--- config.mk ---
export PLATFORM = asap7
export DESIGN_NAME = reg_bank_sb
export DESIGN_NICKNAME = d
export VERILOG_FILES = /design/src/rtl/reg_bank_pkg.sv /design/src/rtl/reg_bank_rd_port.sv /design/src/rtl/reg_bank_sb.sv
export SDC_FILE = /design/constraint.sdc
export NUM_CORES = 1
export LEC_CHECK = 0
export ABC_AREA = 1
export BUFFER_PORTS_ARGS = -buffer_cell BUFx2_ASAP7_75t_R
export CAP_MARGIN = 10
export CELL_PAD_IN_SITES_DETAIL_PLACEMENT = 0
export CELL_PAD_IN_SITES_GLOBAL_PLACEMENT = 2
export CORE_MARGIN = 1
export CORE_UTILIZATION = 43
export CORNER = TC
export DETAILED_ROUTE_END_ITERATION = 7
export PLACE_DENSITY = 0.94
export SLEW_MARGIN = 0
export SYNTH_ARGS = -nofsm -noshare
export SYNTH_HDL_FRONTEND = slang
export SYNTH_SLANG_ARGS = --single-unit
--- constraint.sdc ---
# times in ps, capacitances in fF
create_clock -name clk -period 398 [get_ports clk]
set_input_delay 79.6 -clock clk [delete_from_list [all_inputs] [get_ports clk]]
set_output_delay 79.6 -clock clk [all_outputs]
set_load 5 [all_outputs]
--- src/rtl/reg_bank_pkg.sv ---
// Shared defaults and address/data typedefs for the scoreboarded register bank.
package reg_bank_pkg;
  localparam int REG_WIDTH_DEF = 16;
  localparam int REG_DEPTH_DEF = 8;
  localparam int REG_AW_DEF    = $clog2(REG_DEPTH_DEF);

  typedef logic [REG_AW_DEF-1:0]    reg_addr_t;
  typedef logic [REG_WIDTH_DEF-1:0] reg_data_t;
endpackage

--- src/rtl/reg_bank_rd_port.sv ---
// One combinational read port: array/busy mux, zero-register masking and,
// when REG_BANK_SB_BYPASS_EN is defined, write-first forwarding.
module reg_bank_rd_port
  import reg_bank_pkg::*;
#(
  parameter int WIDTH    = REG_WIDTH_DEF,
  parameter int DEPTH    = REG_DEPTH_DEF,
  parameter int ZERO_REG = 0,
  localparam int AW      = $clog2(DEPTH)
) (
  input  logic [DEPTH-1:0][WIDTH-1:0] mem,
  input  logic [DEPTH-1:0]            busy,
  input  logic [AW-1:0]               r_reg,
  input  logic                        wr_en,
  input  logic [AW-1:0]               wr_reg,
  input  logic [WIDTH-1:0]            wr_data,
  input  logic                        rsv_en,
  input  logic [AW-1:0]               rsv_reg,
  output logic [WIDTH-1:0]            r_data,
  output logic                        r_busy
);
  logic is_zero;
  assign is_zero = (ZERO_REG != 0) && (r_reg == '0);

`ifndef REG_BANK_SB_BYPASS_EN
  logic bypass_unused;
  assign bypass_unused = ^{wr_en, wr_reg, wr_data, rsv_en, rsv_reg};
`endif

  always_comb begin
    r_data = mem[r_reg];
    r_busy = busy[r_reg];
`ifdef REG_BANK_SB_BYPASS_EN
    // A same-edge reserve means a newer producer is already in flight.
    if (wr_en && (r_reg == wr_reg)) begin
      r_data = wr_data;
      r_busy = rsv_en && (rsv_reg == wr_reg);
    end
`endif
    if (is_zero) begin
      r_data = '0;
      r_busy = 1'b0;
    end
  end
endmodule

--- src/rtl/reg_bank_sb.sv ---
// Register bank with two async read ports, one write port and a busy scoreboard.
// Optional write-first read forwarding: define REG_BANK_SB_BYPASS_EN.
module reg_bank_sb
  import reg_bank_pkg::*;
#(
  parameter int WIDTH    = REG_WIDTH_DEF,
  parameter int DEPTH    = REG_DEPTH_DEF,
  parameter int ZERO_REG = 0,
  localparam int AW      = $clog2(DEPTH)
) (
  input  logic             clk,
  input  logic             rst,
  input  logic             wr_en,
  input  logic [AW-1:0]    wr_reg,
  input  logic [WIDTH-1:0] wr_data,
  input  logic             rsv_en,
  input  logic [AW-1:0]    rsv_reg,
  input  logic [AW-1:0]    r_reg1,
  input  logic [AW-1:0]    r_reg2,
  output logic [WIDTH-1:0] r_data1,
  output logic [WIDTH-1:0] r_data2,
  output logic             r_busy1,
  output logic             r_busy2,
  output logic             any_busy
);
  localparam int NUM_RD = 2;

  logic [DEPTH-1:0][WIDTH-1:0] mem_q, mem_d;
  logic [DEPTH-1:0]            busy_q, busy_d;
  logic                        wr_ok, rsv_ok;

  assign wr_ok  = wr_en  && !((ZERO_REG != 0) && (wr_reg  == '0));
  assign rsv_ok = rsv_en && !((ZERO_REG != 0) && (rsv_reg == '0));

  // Reserve is applied after the write so a same-register issue stays busy.
  always_comb begin
    mem_d  = mem_q;
    busy_d = busy_q;
    if (wr_ok) begin
      mem_d[wr_reg]  = wr_data;
      busy_d[wr_reg] = 1'b0;
    end
    if (rsv_ok) busy_d[rsv_reg] = 1'b1;
  end

  always_ff @(posedge clk) begin
    if (!rst) begin
      mem_q  <= '0;
      busy_q <= '0;
    end else begin
      mem_q  <= mem_d;
      busy_q <= busy_d;
    end
  end

  assign any_busy = |busy_q;

  logic [NUM_RD-1:0][AW-1:0]    rd_addr;
  logic [NUM_RD-1:0][WIDTH-1:0] rd_data;
  logic [NUM_RD-1:0]            rd_busy;

  assign rd_addr = {r_reg2, r_reg1};

  for (genvar p = 0; p < NUM_RD; p++) begin : g_rd
    reg_bank_rd_port #(
      .WIDTH   (WIDTH),
      .DEPTH   (DEPTH),
      .ZERO_REG(ZERO_REG)
    ) u_rd (
      .mem    (mem_q),
      .busy   (busy_q),
      .r_reg  (rd_addr[p]),
      .wr_en  (wr_en),
      .wr_reg (wr_reg),
      .wr_data(wr_data),
      .rsv_en (rsv_en),
      .rsv_reg(rsv_reg),
      .r_data (rd_data[p]),
      .r_busy (rd_busy[p])
    );
  end

  assign r_data1 = rd_data[0];
  assign r_data2 = rd_data[1];
  assign r_busy1 = rd_busy[0];
  assign r_busy2 = rd_busy[1];
endmodule

--- asap7_excerpts/config.mk ---
# Excerpt of asap7/config.mk
# A value set with ?= is a default, which the design's own settings replace.
export DONT_USE_CELLS          = *x1p*_ASAP7* *xp*_ASAP7*
export DONT_USE_CELLS          += SDF* ICG*
export IO_PLACER_H             ?= M4
export IO_PLACER_V             ?= M5
export MIN_ROUTING_LAYER       ?= M2
export MIN_CLK_ROUTING_LAYER   ?= M4
export MAX_ROUTING_LAYER       ?= M7
--- asap7_excerpts/tech.lef ---
# Excerpt of asap7/lef/asap7_tech_1x_201209.lef
LAYER M2
  TYPE ROUTING ;
  DIRECTION HORIZONTAL ;
  WIDTH 0.018 ;
  PITCH 0.045 0.036 ;
END M2
LAYER M3
  TYPE ROUTING ;
  DIRECTION VERTICAL ;
  PITCH 0.036 ;
  WIDTH 0.018 ;
END M3
LAYER M4
  TYPE ROUTING ;
  DIRECTION HORIZONTAL ;
  PITCH 0.048 ;
  WIDTH 0.024 ;
END M4
LAYER M5
  TYPE ROUTING ;
  DIRECTION VERTICAL ;
  PITCH 0.048 ;
  WIDTH 0.024 ;
END M5
LAYER M6
  TYPE ROUTING ;
  DIRECTION HORIZONTAL ;
  PITCH 0.064 ;
  WIDTH 0.032 ;
END M6
LAYER M7
  TYPE ROUTING ;
  DIRECTION VERTICAL ;
  PITCH 0.064 ;
  WIDTH 0.032 ;
  TYPE ROUTING ;
  DIRECTION VERTICAL ;
END M7
# Excerpt of asap7/lef/asap7sc7p5t_28_R_1x_220121a.lef
SITE asap7sc7p5t
  CLASS CORE ;
  SIZE 0.054 BY 0.270 ;
END asap7sc7p5t
--- asap7_excerpts/setRC.tcl ---
# Excerpt of asap7/setRC.tcl
# kohm/um and fF/um, for estimates until the routed wires are extracted.
set_layer_rc -layer M2 -resistance 4.62311E-02 -capacitance 1.84542E-01
set_layer_rc -layer M3 -resistance 3.63251E-02 -capacitance 1.53955E-01
set_layer_rc -layer M4 -resistance 2.03083E-02 -capacitance 1.89434E-01
set_layer_rc -layer M5 -resistance 1.93005E-02 -capacitance 1.71593E-01
set_layer_rc -layer M6 -resistance 1.18619E-02 -capacitance 1.76146E-01
set_layer_rc -layer M7 -resistance 1.25311E-02 -capacitance 1.47030E-01
set_wire_rc -signal -resistance 3.23151E-02 -capacitance 1.73323E-01
set_wire_rc -clock -resistance 5.13971E-02 -capacitance 1.44549E-01
--- asap7_excerpts/cells.lib ---
/* An excerpt, not the whole library; the values are those that the flow read. It holds, for a
   selection of cell families, the type with the most instances after synthesis. Some cells of the
   worst setup path after synthesis are included. Delay tables are given for some arcs of that path,
   cut to the rows and columns near its slews and loads. Further tables are examples, with their
   first few index points only. Units and nominal conditions, the same in each file, are given once.
   Everything else is left out. */
/* asap7/lib/NLDM/asap7sc7p5t_AO_RVT_TT_nldm_211120.lib.gz */
library (asap7sc7p5t_AO_RVT_TT_nldm_211120) {
  delay_model : table_lookup;
  capacitive_load_unit (1,ff);
  leakage_power_unit : "1pW";
  time_unit : "1ps";
  voltage_unit : "1V";
  nom_temperature : 25;
  nom_voltage : 0.7;
  operating_conditions (PVT_0P7V_25C) {
    process : 1;
    temperature : 25;
    voltage : 0.7;
  }
  lu_table_template (delay_template_7x7_x1) {
    variable_1 : input_net_transition;
    variable_2 : total_output_net_capacitance;
  }
  cell (AOI21x1_ASAP7_75t_R) {
    area : 0.11664;
    leakage_power () {
      value : 126.959;
    }
    pin (Y) {
      direction : output;
      function : "(!A1 * !B) + (!A2 * !B)";
      max_capacitance : 23.04;
      timing () {
        related_pin : "A2";
        timing_sense : negative_unate;
        timing_type : combinational;
        cell_rise (delay_template_7x7_x1) {
          index_1 ("5, 10, 20, 40");
          index_2 ("0.72, 1.44");
          values ( \
            "10.2534, 13.0825", \
            "11.6247, 14.4887", \
            "14.1163, 17.1697", \
            "17.6764, 21.3561" \
          );
        }
      }
    }
    pin (A1) {
      direction : input;
      capacitance : 1.11252;
    }
    pin (A2) {
      direction : input;
      capacitance : 0.963289;
    }
    pin (B) {
      direction : input;
      capacitance : 1.13437;
    }
  }
}
/* asap7/lib/NLDM/asap7sc7p5t_INVBUF_RVT_TT_nldm_220122.lib.gz */
library (asap7sc7p5t_INVBUF_RVT_TT_nldm_211120) {
  lu_table_template (delay_template_7x7_x1) {
    variable_1 : input_net_transition;
    variable_2 : total_output_net_capacitance;
  }
  cell (BUFx3_ASAP7_75t_R) {
    area : 0.08748;
    pin (Y) {
      direction : output;
      function : "A";
      max_capacitance : 92.16;
      timing () {
        related_pin : "A";
        timing_sense : positive_unate;
        timing_type : combinational;
        cell_fall (delay_template_7x7_x1) {
          index_1 ("5, 10");
          index_2 ("2.88, 5.76");
          values ( \
            "18.8667, 22.6254", \
            "20.5664, 24.3236" \
          );
        }
      }
    }
    pin (A) {
      direction : input;
      capacitance : 0.62959;
    }
  }
  cell (INVx2_ASAP7_75t_R) {
    area : 0.05832;
    pin (Y) {
      direction : output;
      function : "!A";
      max_capacitance : 92.16;
      timing () {
        related_pin : "A";
        timing_sense : negative_unate;
        timing_type : combinational;
        cell_rise (delay_template_7x7_x1) {
          index_1 ("10, 20");
          index_2 ("5.76, 11.52");
          values ( \
            "16.9408, 28.3718", \
            "20.7805, 32.1129" \
          );
        }
      }
    }
    pin (A) {
      direction : input;
      capacitance : 1.19281;
    }
  }
}
/* asap7/lib/NLDM/asap7sc7p5t_OA_RVT_TT_nldm_211120.lib.gz */
library (asap7sc7p5t_OA_RVT_TT_nldm_211120) {
  lu_table_template (delay_template_7x7_x1) {
    variable_1 : input_net_transition;
    variable_2 : total_output_net_capacitance;
  }
  cell (OAI21x1_ASAP7_75t_R) {
    area : 0.11664;
    leakage_power () {
      value : 140.085;
    }
    pin (Y) {
      direction : output;
      function : "(!A1 * !A2) + (!B)";
      max_capacitance : 46.08;
      timing () {
        related_pin : "A2";
        timing_sense : negative_unate;
        timing_type : combinational;
        cell_fall (delay_template_7x7_x1) {
          index_1 ("20, 40");
          index_2 ("0.72, 1.44");
          values ( \
            "11.1191, 13.4981", \
            "14.0621, 16.9359" \
          );
        }
      }
    }
    pin (A1) {
      direction : input;
      capacitance : 1.1124;
    }
    pin (A2) {
      direction : input;
      capacitance : 0.952497;
    }
    pin (B) {
      direction : input;
      capacitance : 1.25069;
    }
  }
}
/* asap7/lib/NLDM/asap7sc7p5t_SEQ_RVT_TT_nldm_220123.lib */
library (asap7sc7p5t_SEQ_RVT_TT_nldm_220123) {
  power_lut_template (passive_power_template_7x1) {
    variable_1 : input_transition_time;
  }
  cell (DFFHQNx1_ASAP7_75t_R) {
    area : 0.2916;
    leakage_power () {
      value : 229.737;
    }
    pin (QN) {
      direction : output;
      function : "IQN";
      max_capacitance : 46.08;
    }
    pin (CLK) {
      direction : input;
      capacitance : 0.474736;
      internal_power () {
        when : "(!D * !QN)";
        fall_power (passive_power_template_7x1) {
          index_1 ("5, 10, 20");
          values ( \
            "0.573837, 0.570405, 0.564506" \
          );
        }
      }
    }
    pin (D) {
      direction : input;
      capacitance : 0.558822;
    }
    ff (IQN,IQNN) {
      clocked_on : "CLK";
      next_state : "!D";
    }
  }
}
/* asap7/lib/NLDM/asap7sc7p5t_SIMPLE_RVT_TT_nldm_211120.lib.gz */
library (asap7sc7p5t_SIMPLE_RVT_TT_nldm_211120) {
  lu_table_template (delay_template_7x7_x1) {
    variable_1 : input_net_transition;
    variable_2 : total_output_net_capacitance;
  }
  cell (NAND2x1_ASAP7_75t_R) {
    area : 0.08748;
    leakage_power () {
      value : 91.2355;
    }
    pin (Y) {
      direction : output;
      function : "(!A) + (!B)";
      max_capacitance : 46.08;
      timing () {
        related_pin : "A";
        timing_sense : negative_unate;
        timing_type : combinational;
        cell_rise (delay_template_7x7_x1) {
          index_1 ("5, 10, 20, 40");
          index_2 ("2.88, 5.76, 11.52");
          values ( \
            "19.1228, 30.5845, 53.379", \
            "20.9162, 32.3863, 55.2153", \
            "24.5881, 36.0576, 58.8838", \
            "32.1452, 43.7216, 66.2966" \
          );
        }
      }
      timing () {
        related_pin : "B";
        timing_sense : negative_unate;
        timing_type : combinational;
        cell_fall (delay_template_7x7_x1) {
          index_1 ("10, 20, 40");
          index_2 ("0.72, 1.44, 2.88");
          values ( \
            "8.14373, 10.2745, 14.4145", \
            "10.2158, 13.1088, 17.7457", \
            "12.9037, 16.8992, 23.1671" \
          );
        }
      }
    }
    pin (A) {
      direction : input;
      capacitance : 0.990183;
    }
    pin (B) {
      direction : input;
      capacitance : 0.990331;
    }
  }
}
**After elaboration in Yosys (flattened, before gate mapping)**

Cells that the tools add are included.

- Output and inout port bits: 35
- Logic and storage cells: 38
- Bits of input ports: 32
- Bits in registers: 136

- Magnitude comparators: 6
- Multiplexer cells: 17
- Reduce and logical (&&, ||, !) cells: 3
- Bitwise gates (word level): 3

Operators with widths:

| operator | number |
|---|---|
| 128-bit bitwise mux | 1 |
| 16-bit binary-select mux with 3-bit select | 2 |
| 16-bit demux with 3-bit select | 1 |
| 16-bit 2-to-1 mux | 3 |
| 3-bit by 4-bit < comparator with 1-bit output (second input constant) | 4 |
| 8-bit 2-to-1 mux | 2 |
| 8-bit AND | 1 |
| 8-bit inverter | 1 |
| 8-bit bitwise OR | 1 |
| 8-bit OR reduction | 1 |
| 1-bit binary-select mux with 3-bit select | 2 |
| 1-bit demux with 3-bit select | 2 |
| 3-bit by 1-bit >= comparator with 1-bit output (second input constant) | 2 |
| 1-bit 2-to-1 mux | 4 |
| 1-bit logical AND | 2 |

**Depth between registers and ports, before layout**

- Depth after elaboration: 9
- Gate-level depth with buffers: 7
- Mapped depth without buffers: 5

**By module**

From an unflattened synthesis, not the netlist that was laid out.

- Cells, all modules: 1358
- Area, all modules: 164.914 um^2

Modules (own cells, without submodules):

| module | sequential area each (um^2) | cells each | times used | area each (um^2) |
|---|---|---|---|---|
| reg_bank_sb | 39.658 | 792 | 1 | 107.294 |
| reg_bank_rd_port | 0.000 | 283 | 2 | 28.810 |

**Worst setup path before layout**

OpenSTA, ideal clock, no wires.

- Path type: input to output
- Start point: input r_reg1[1]
- End point: output r_data1[13]
- Setup slack: 95.5 ps
- Arrival time: 222.9 ps
- Buffers on the path: 2
- Cell stages on the path: 7
- Required time: 318.4 ps
- Path through: BUFx3 > INVx2 > BUFx3 > NAND2x1 > AOI21x1 > OAI21x1 > NAND2x1

- Cells in the longest elaborated chain, start to end: 2

Ends and longest elaborated chain:

| element | line | source |
|---|---|---|
| start: declaration | reg_bank_sb.sv:18 | `input logic [AW-1:0] r_reg1,` |
| 16-bit binary-select mux with 3-bit select | reg_bank_rd_port.sv:31 | `r_data = mem[r_reg];` |
| 16-bit 2-to-1 mux (implied by the code) | reg_bank_rd_port.sv:31 |  |
| end: declaration | reg_bank_sb.sv:20 | `output logic [WIDTH-1:0] r_data1,` |

Every way passes these cells. The select of a mux whose other input is x is not followed.

**Worst setup path after layout**

- Start point: input r_reg2[1]
- End point: output r_data2[0]

- Cells in the longest elaborated chain, start to end: 2

Ends and longest elaborated chain:

| element | line | source |
|---|---|---|
| start: declaration | reg_bank_sb.sv:19 | `input logic [AW-1:0] r_reg2,` |
| 16-bit binary-select mux with 3-bit select | reg_bank_rd_port.sv:31 |  |
| 16-bit 2-to-1 mux (implied by the code) | reg_bank_rd_port.sv:31 |  |
| end: declaration | reg_bank_sb.sv:21 | `output logic [WIDTH-1:0] r_data2,` |

Every way passes these cells. The select of a mux whose other input is x is not followed.

**Cells and area after synthesis, for the excerpt's cell types**

Instances and area:

| library cell | number | area of all instances (um^2) |
|---|---|---|
| AOI21x1 | 203 | 23.678 |
| NAND2x1 | 172 | 15.047 |
| DFFHQNx1 | 136 | 39.658 |
| OAI21x1 | 136 | 15.863 |
| BUFx3 | 35 | 3.062 |
| INVx2 | 14 | 0.816 |
| other types (13) | 601 | 48.143 |
| all cells | 1297 | 146.267 |

**Worst setup path after synthesis, arc by arc**

OpenSTA, ideal clock, no wires.

- Path type: input to output
- Input arrival: 79.6 ps

Arc by arc:

| library cell | pins | transitions | input slew (ps) | fanout | output load (fF) | cell delay (ps) | output arrival (ps) |
|---|---|---|---|---|---|---|---|
| BUFx3 | A->Y | fall->fall | 0.0 | 4 | 3.46 | 17.9 | 97.5 |
| INVx2 | A->Y | fall->rise | 12.6 | 7 | 6.22 | 18.8 | 116.4 |
| BUFx3 | A->Y | rise->rise | 29.3 | 10 | 9.89 | 35.1 | 151.4 |
| NAND2x1 | B->Y | rise->fall | 33.1 | 1 | 0.96 | 13.2 | 164.6 |
| AOI21x1 | A2->Y | fall->rise | 15.2 | 1 | 0.95 | 13.9 | 178.5 |
| OAI21x1 | A2->Y | rise->fall | 23.7 | 1 | 0.95 | 12.5 | 191.0 |
| NAND2x1 | A->Y | fall->rise | 16.9 | 1 | 5.00 | 31.9 | 222.9 |

- Arrival time: 222.9 ps
- Required time: 318.4 ps
- Setup slack: 95.5 ps

==> out/results.ini <==
[worst_setup_path]
worstReg2RegStart=mem_q[99]
setup.worst_path.start_class=input port
cp.required_ps=318
r2r_end=mem_q[99]
end_kind=primary output
critPathMaxFanout=48
r2r_cells=2
regToRegSetupSlack_ps=283
worstPathArrival_ps=284
critPathKind=in2out
startpoint=r_reg2[1]

[sta]
skew_ps=0
worstMarginPinSlew_ps=190
setup_violations=0
fin_setup_tns_ps=0
period_minus_slack_ps=363
max_freq_mhz=2750
period_share=0.912
maxSlewViolCount=0
rsz0062_at_grt=false
slew_headroom=0.407
hold_violations=0

[die]
fp.dieW_um=20.4
io-pin-count=67
rows=68
start_util=0.433
die_h_um=20.4
core_um2=338
dieArea_um2=418

[drt]
routed-wl-m3_um=1790
wire_per_inst_um=2.48
via_count=11100
drc_errors=0
vias_per_cell=7.60
drt_iter0_drc=191
routed_wirelength_um=3640
first_pass_iters=4
m4WireLength_um=348
ant_nets=0
wl_m2_um=1460

[power]
max-vdd-ir-drop_mv=3.61
p_leak_nw=139
power_per_cell_area_nw_per_um2=7090

[layout]
nets=1349
antenna_cells=0
drive_above_1_share=0.187
n_fill_cell=1766
syn2layout_area_growth_pct=7.07
stdcell_area_um2=157

[min_path]
min_path_type=in2reg
worstHoldStart=rst
min_to=busy_q[7]
hold_depth=2

[logic_synthesis]
avgSynthCellArea_um2=0.113
yosysTopAreaCellShare=0.271
yosysWarnings=1
synth_cell_type_count=19
synth_seq_cells=136
netlist_area_um2=146
synth_area_leader_cell=DFFHQNx1
synth_seq_area_share=0.271
syn-num-nets=1329
syn_inst=1297
ys_top_cells_by_area=DFFHQNx1, AOI21x1, OAI21x1

[global_routing]
grt_pass1_vias=10200
grt-ovfl-total=0
grt_pass1_wl_um=5540
grt_max_degree=65
grt_usage=0.107

[placed_design]
hpwl_um=2330
io_buffers=66
place_area_um2=151
place_congestion=0.559

[clocking]
postCtsHoldBufs=0
postCtsSetupBuffers=0
htreeDepth=4
cts_tree=done
clk_latency_ps=84
cts-root-buf=BUFx4
numCtsBuffers=17
cts-root-to-sink-buffers=2
ctsResizeCount=0
clk_pin_slew_ps=15
cts_sinks=136

[status]
outcome=finished clean

[job]
cap_violations=0

[logic make-up after synthesis]
group,share of synthesized area
buf+inv,0.111
compound gates,0.353
simple gates,0.265
flops,0.271
[worst max-delay path, cell delays in order]
cell and delay [ps]:
BUFx3 19, BUFx6f 31, AND2x2 46, NOR2x1 13, OAI21x1 11, NAND2x1 16
BUFx2 29
[area by class of cell]
cell class                      instances  area, um2  area share
Clock buffer                           26       5.42      0.0346
Multi-Input combinational cell        912       90.4       0.577
Timing Repair Buffer                  112       10.3      0.0659
Clock inverter                          6      0.510     0.00326
Sequential cell                       136       39.7       0.253
Tap cell                              136       3.97      0.0253
Inverter                              138       6.31      0.0403
[per-stage QoR]
step	instances	hold WS, ps	util	worst slack (ps)	power [mW]
CTS	1466	15.9	0.463	38.8	1.11
global route	1466	13.4	0.463	27.7	1.13
global placement	1434	65.2	0.446	37.5	0.657
floorplan	1297	64.3	-	95.5	0.621
detailed placement	1434	65.5	0.446	39.6	0.658
finish	1466	18.9	0.463	34.9	1.11
[state kept, by name (all words and copies together), names as in the netlist]
name	count
mem_q	128
busy_q	8
[where the power goes]
group / switching (mW) / total (mW) / internal, mW
Sequential: 0.00542 / 0.425 / 0.420
Combinational: 0.150 / 0.219 / 0.0687
Clock: 0.177 / 0.466 / 0.289
[synthesized netlist by cell type, drive strengths merged]
master,n
AND2,68
AND4,3
AO21,119
AOI21,203
BUF,111
DFFHQN,136
INV,138
NAND2,176
NOR2,71
OA21,17
OAI21,136
OR3,112
OR4,7
[metal layers]
metal / GRT usage / part of all wire
M7: 0 / 0
M6: 0 / 0
M5: 0.0143 / 0.010
M4: 0.0260 / 0.096
M3: 0.219 / 0.49
M2: 0.256 / 0.40
[how the worst max path moves through the flow]
stage	endpoint	slack, ps
floorplan	r_data1[13]	96
global placement	r_data1[13]	38
detailed placement	r_data1[13]	40
CTS	r_data1[13]	39
global route	r_data1[13]	28
finish	r_data2[0]	35
[layout by cell type, fill, tap and decap left out, types with 11 or more instances in the layout]
| cell | n |
|---|---|
| AOI21x1 | 203 |
| NAND2x1 | 172 |
| OAI21x1 | 136 |
| DFFHQNx1 | 136 |
| INVx1 | 124 |
| AO21x1 | 119 |
| OR3x1 | 112 |
| NOR2x1 | 69 |
| AND2x2 | 68 |
| BUFx2 | 65 |
| BUFx3 | 24 |
| BUFx6f | 23 |
| BUFx10 | 18 |
| OA21x2 | 17 |
| INVx2 | 11 |
(Power assumes the default switching activity.)
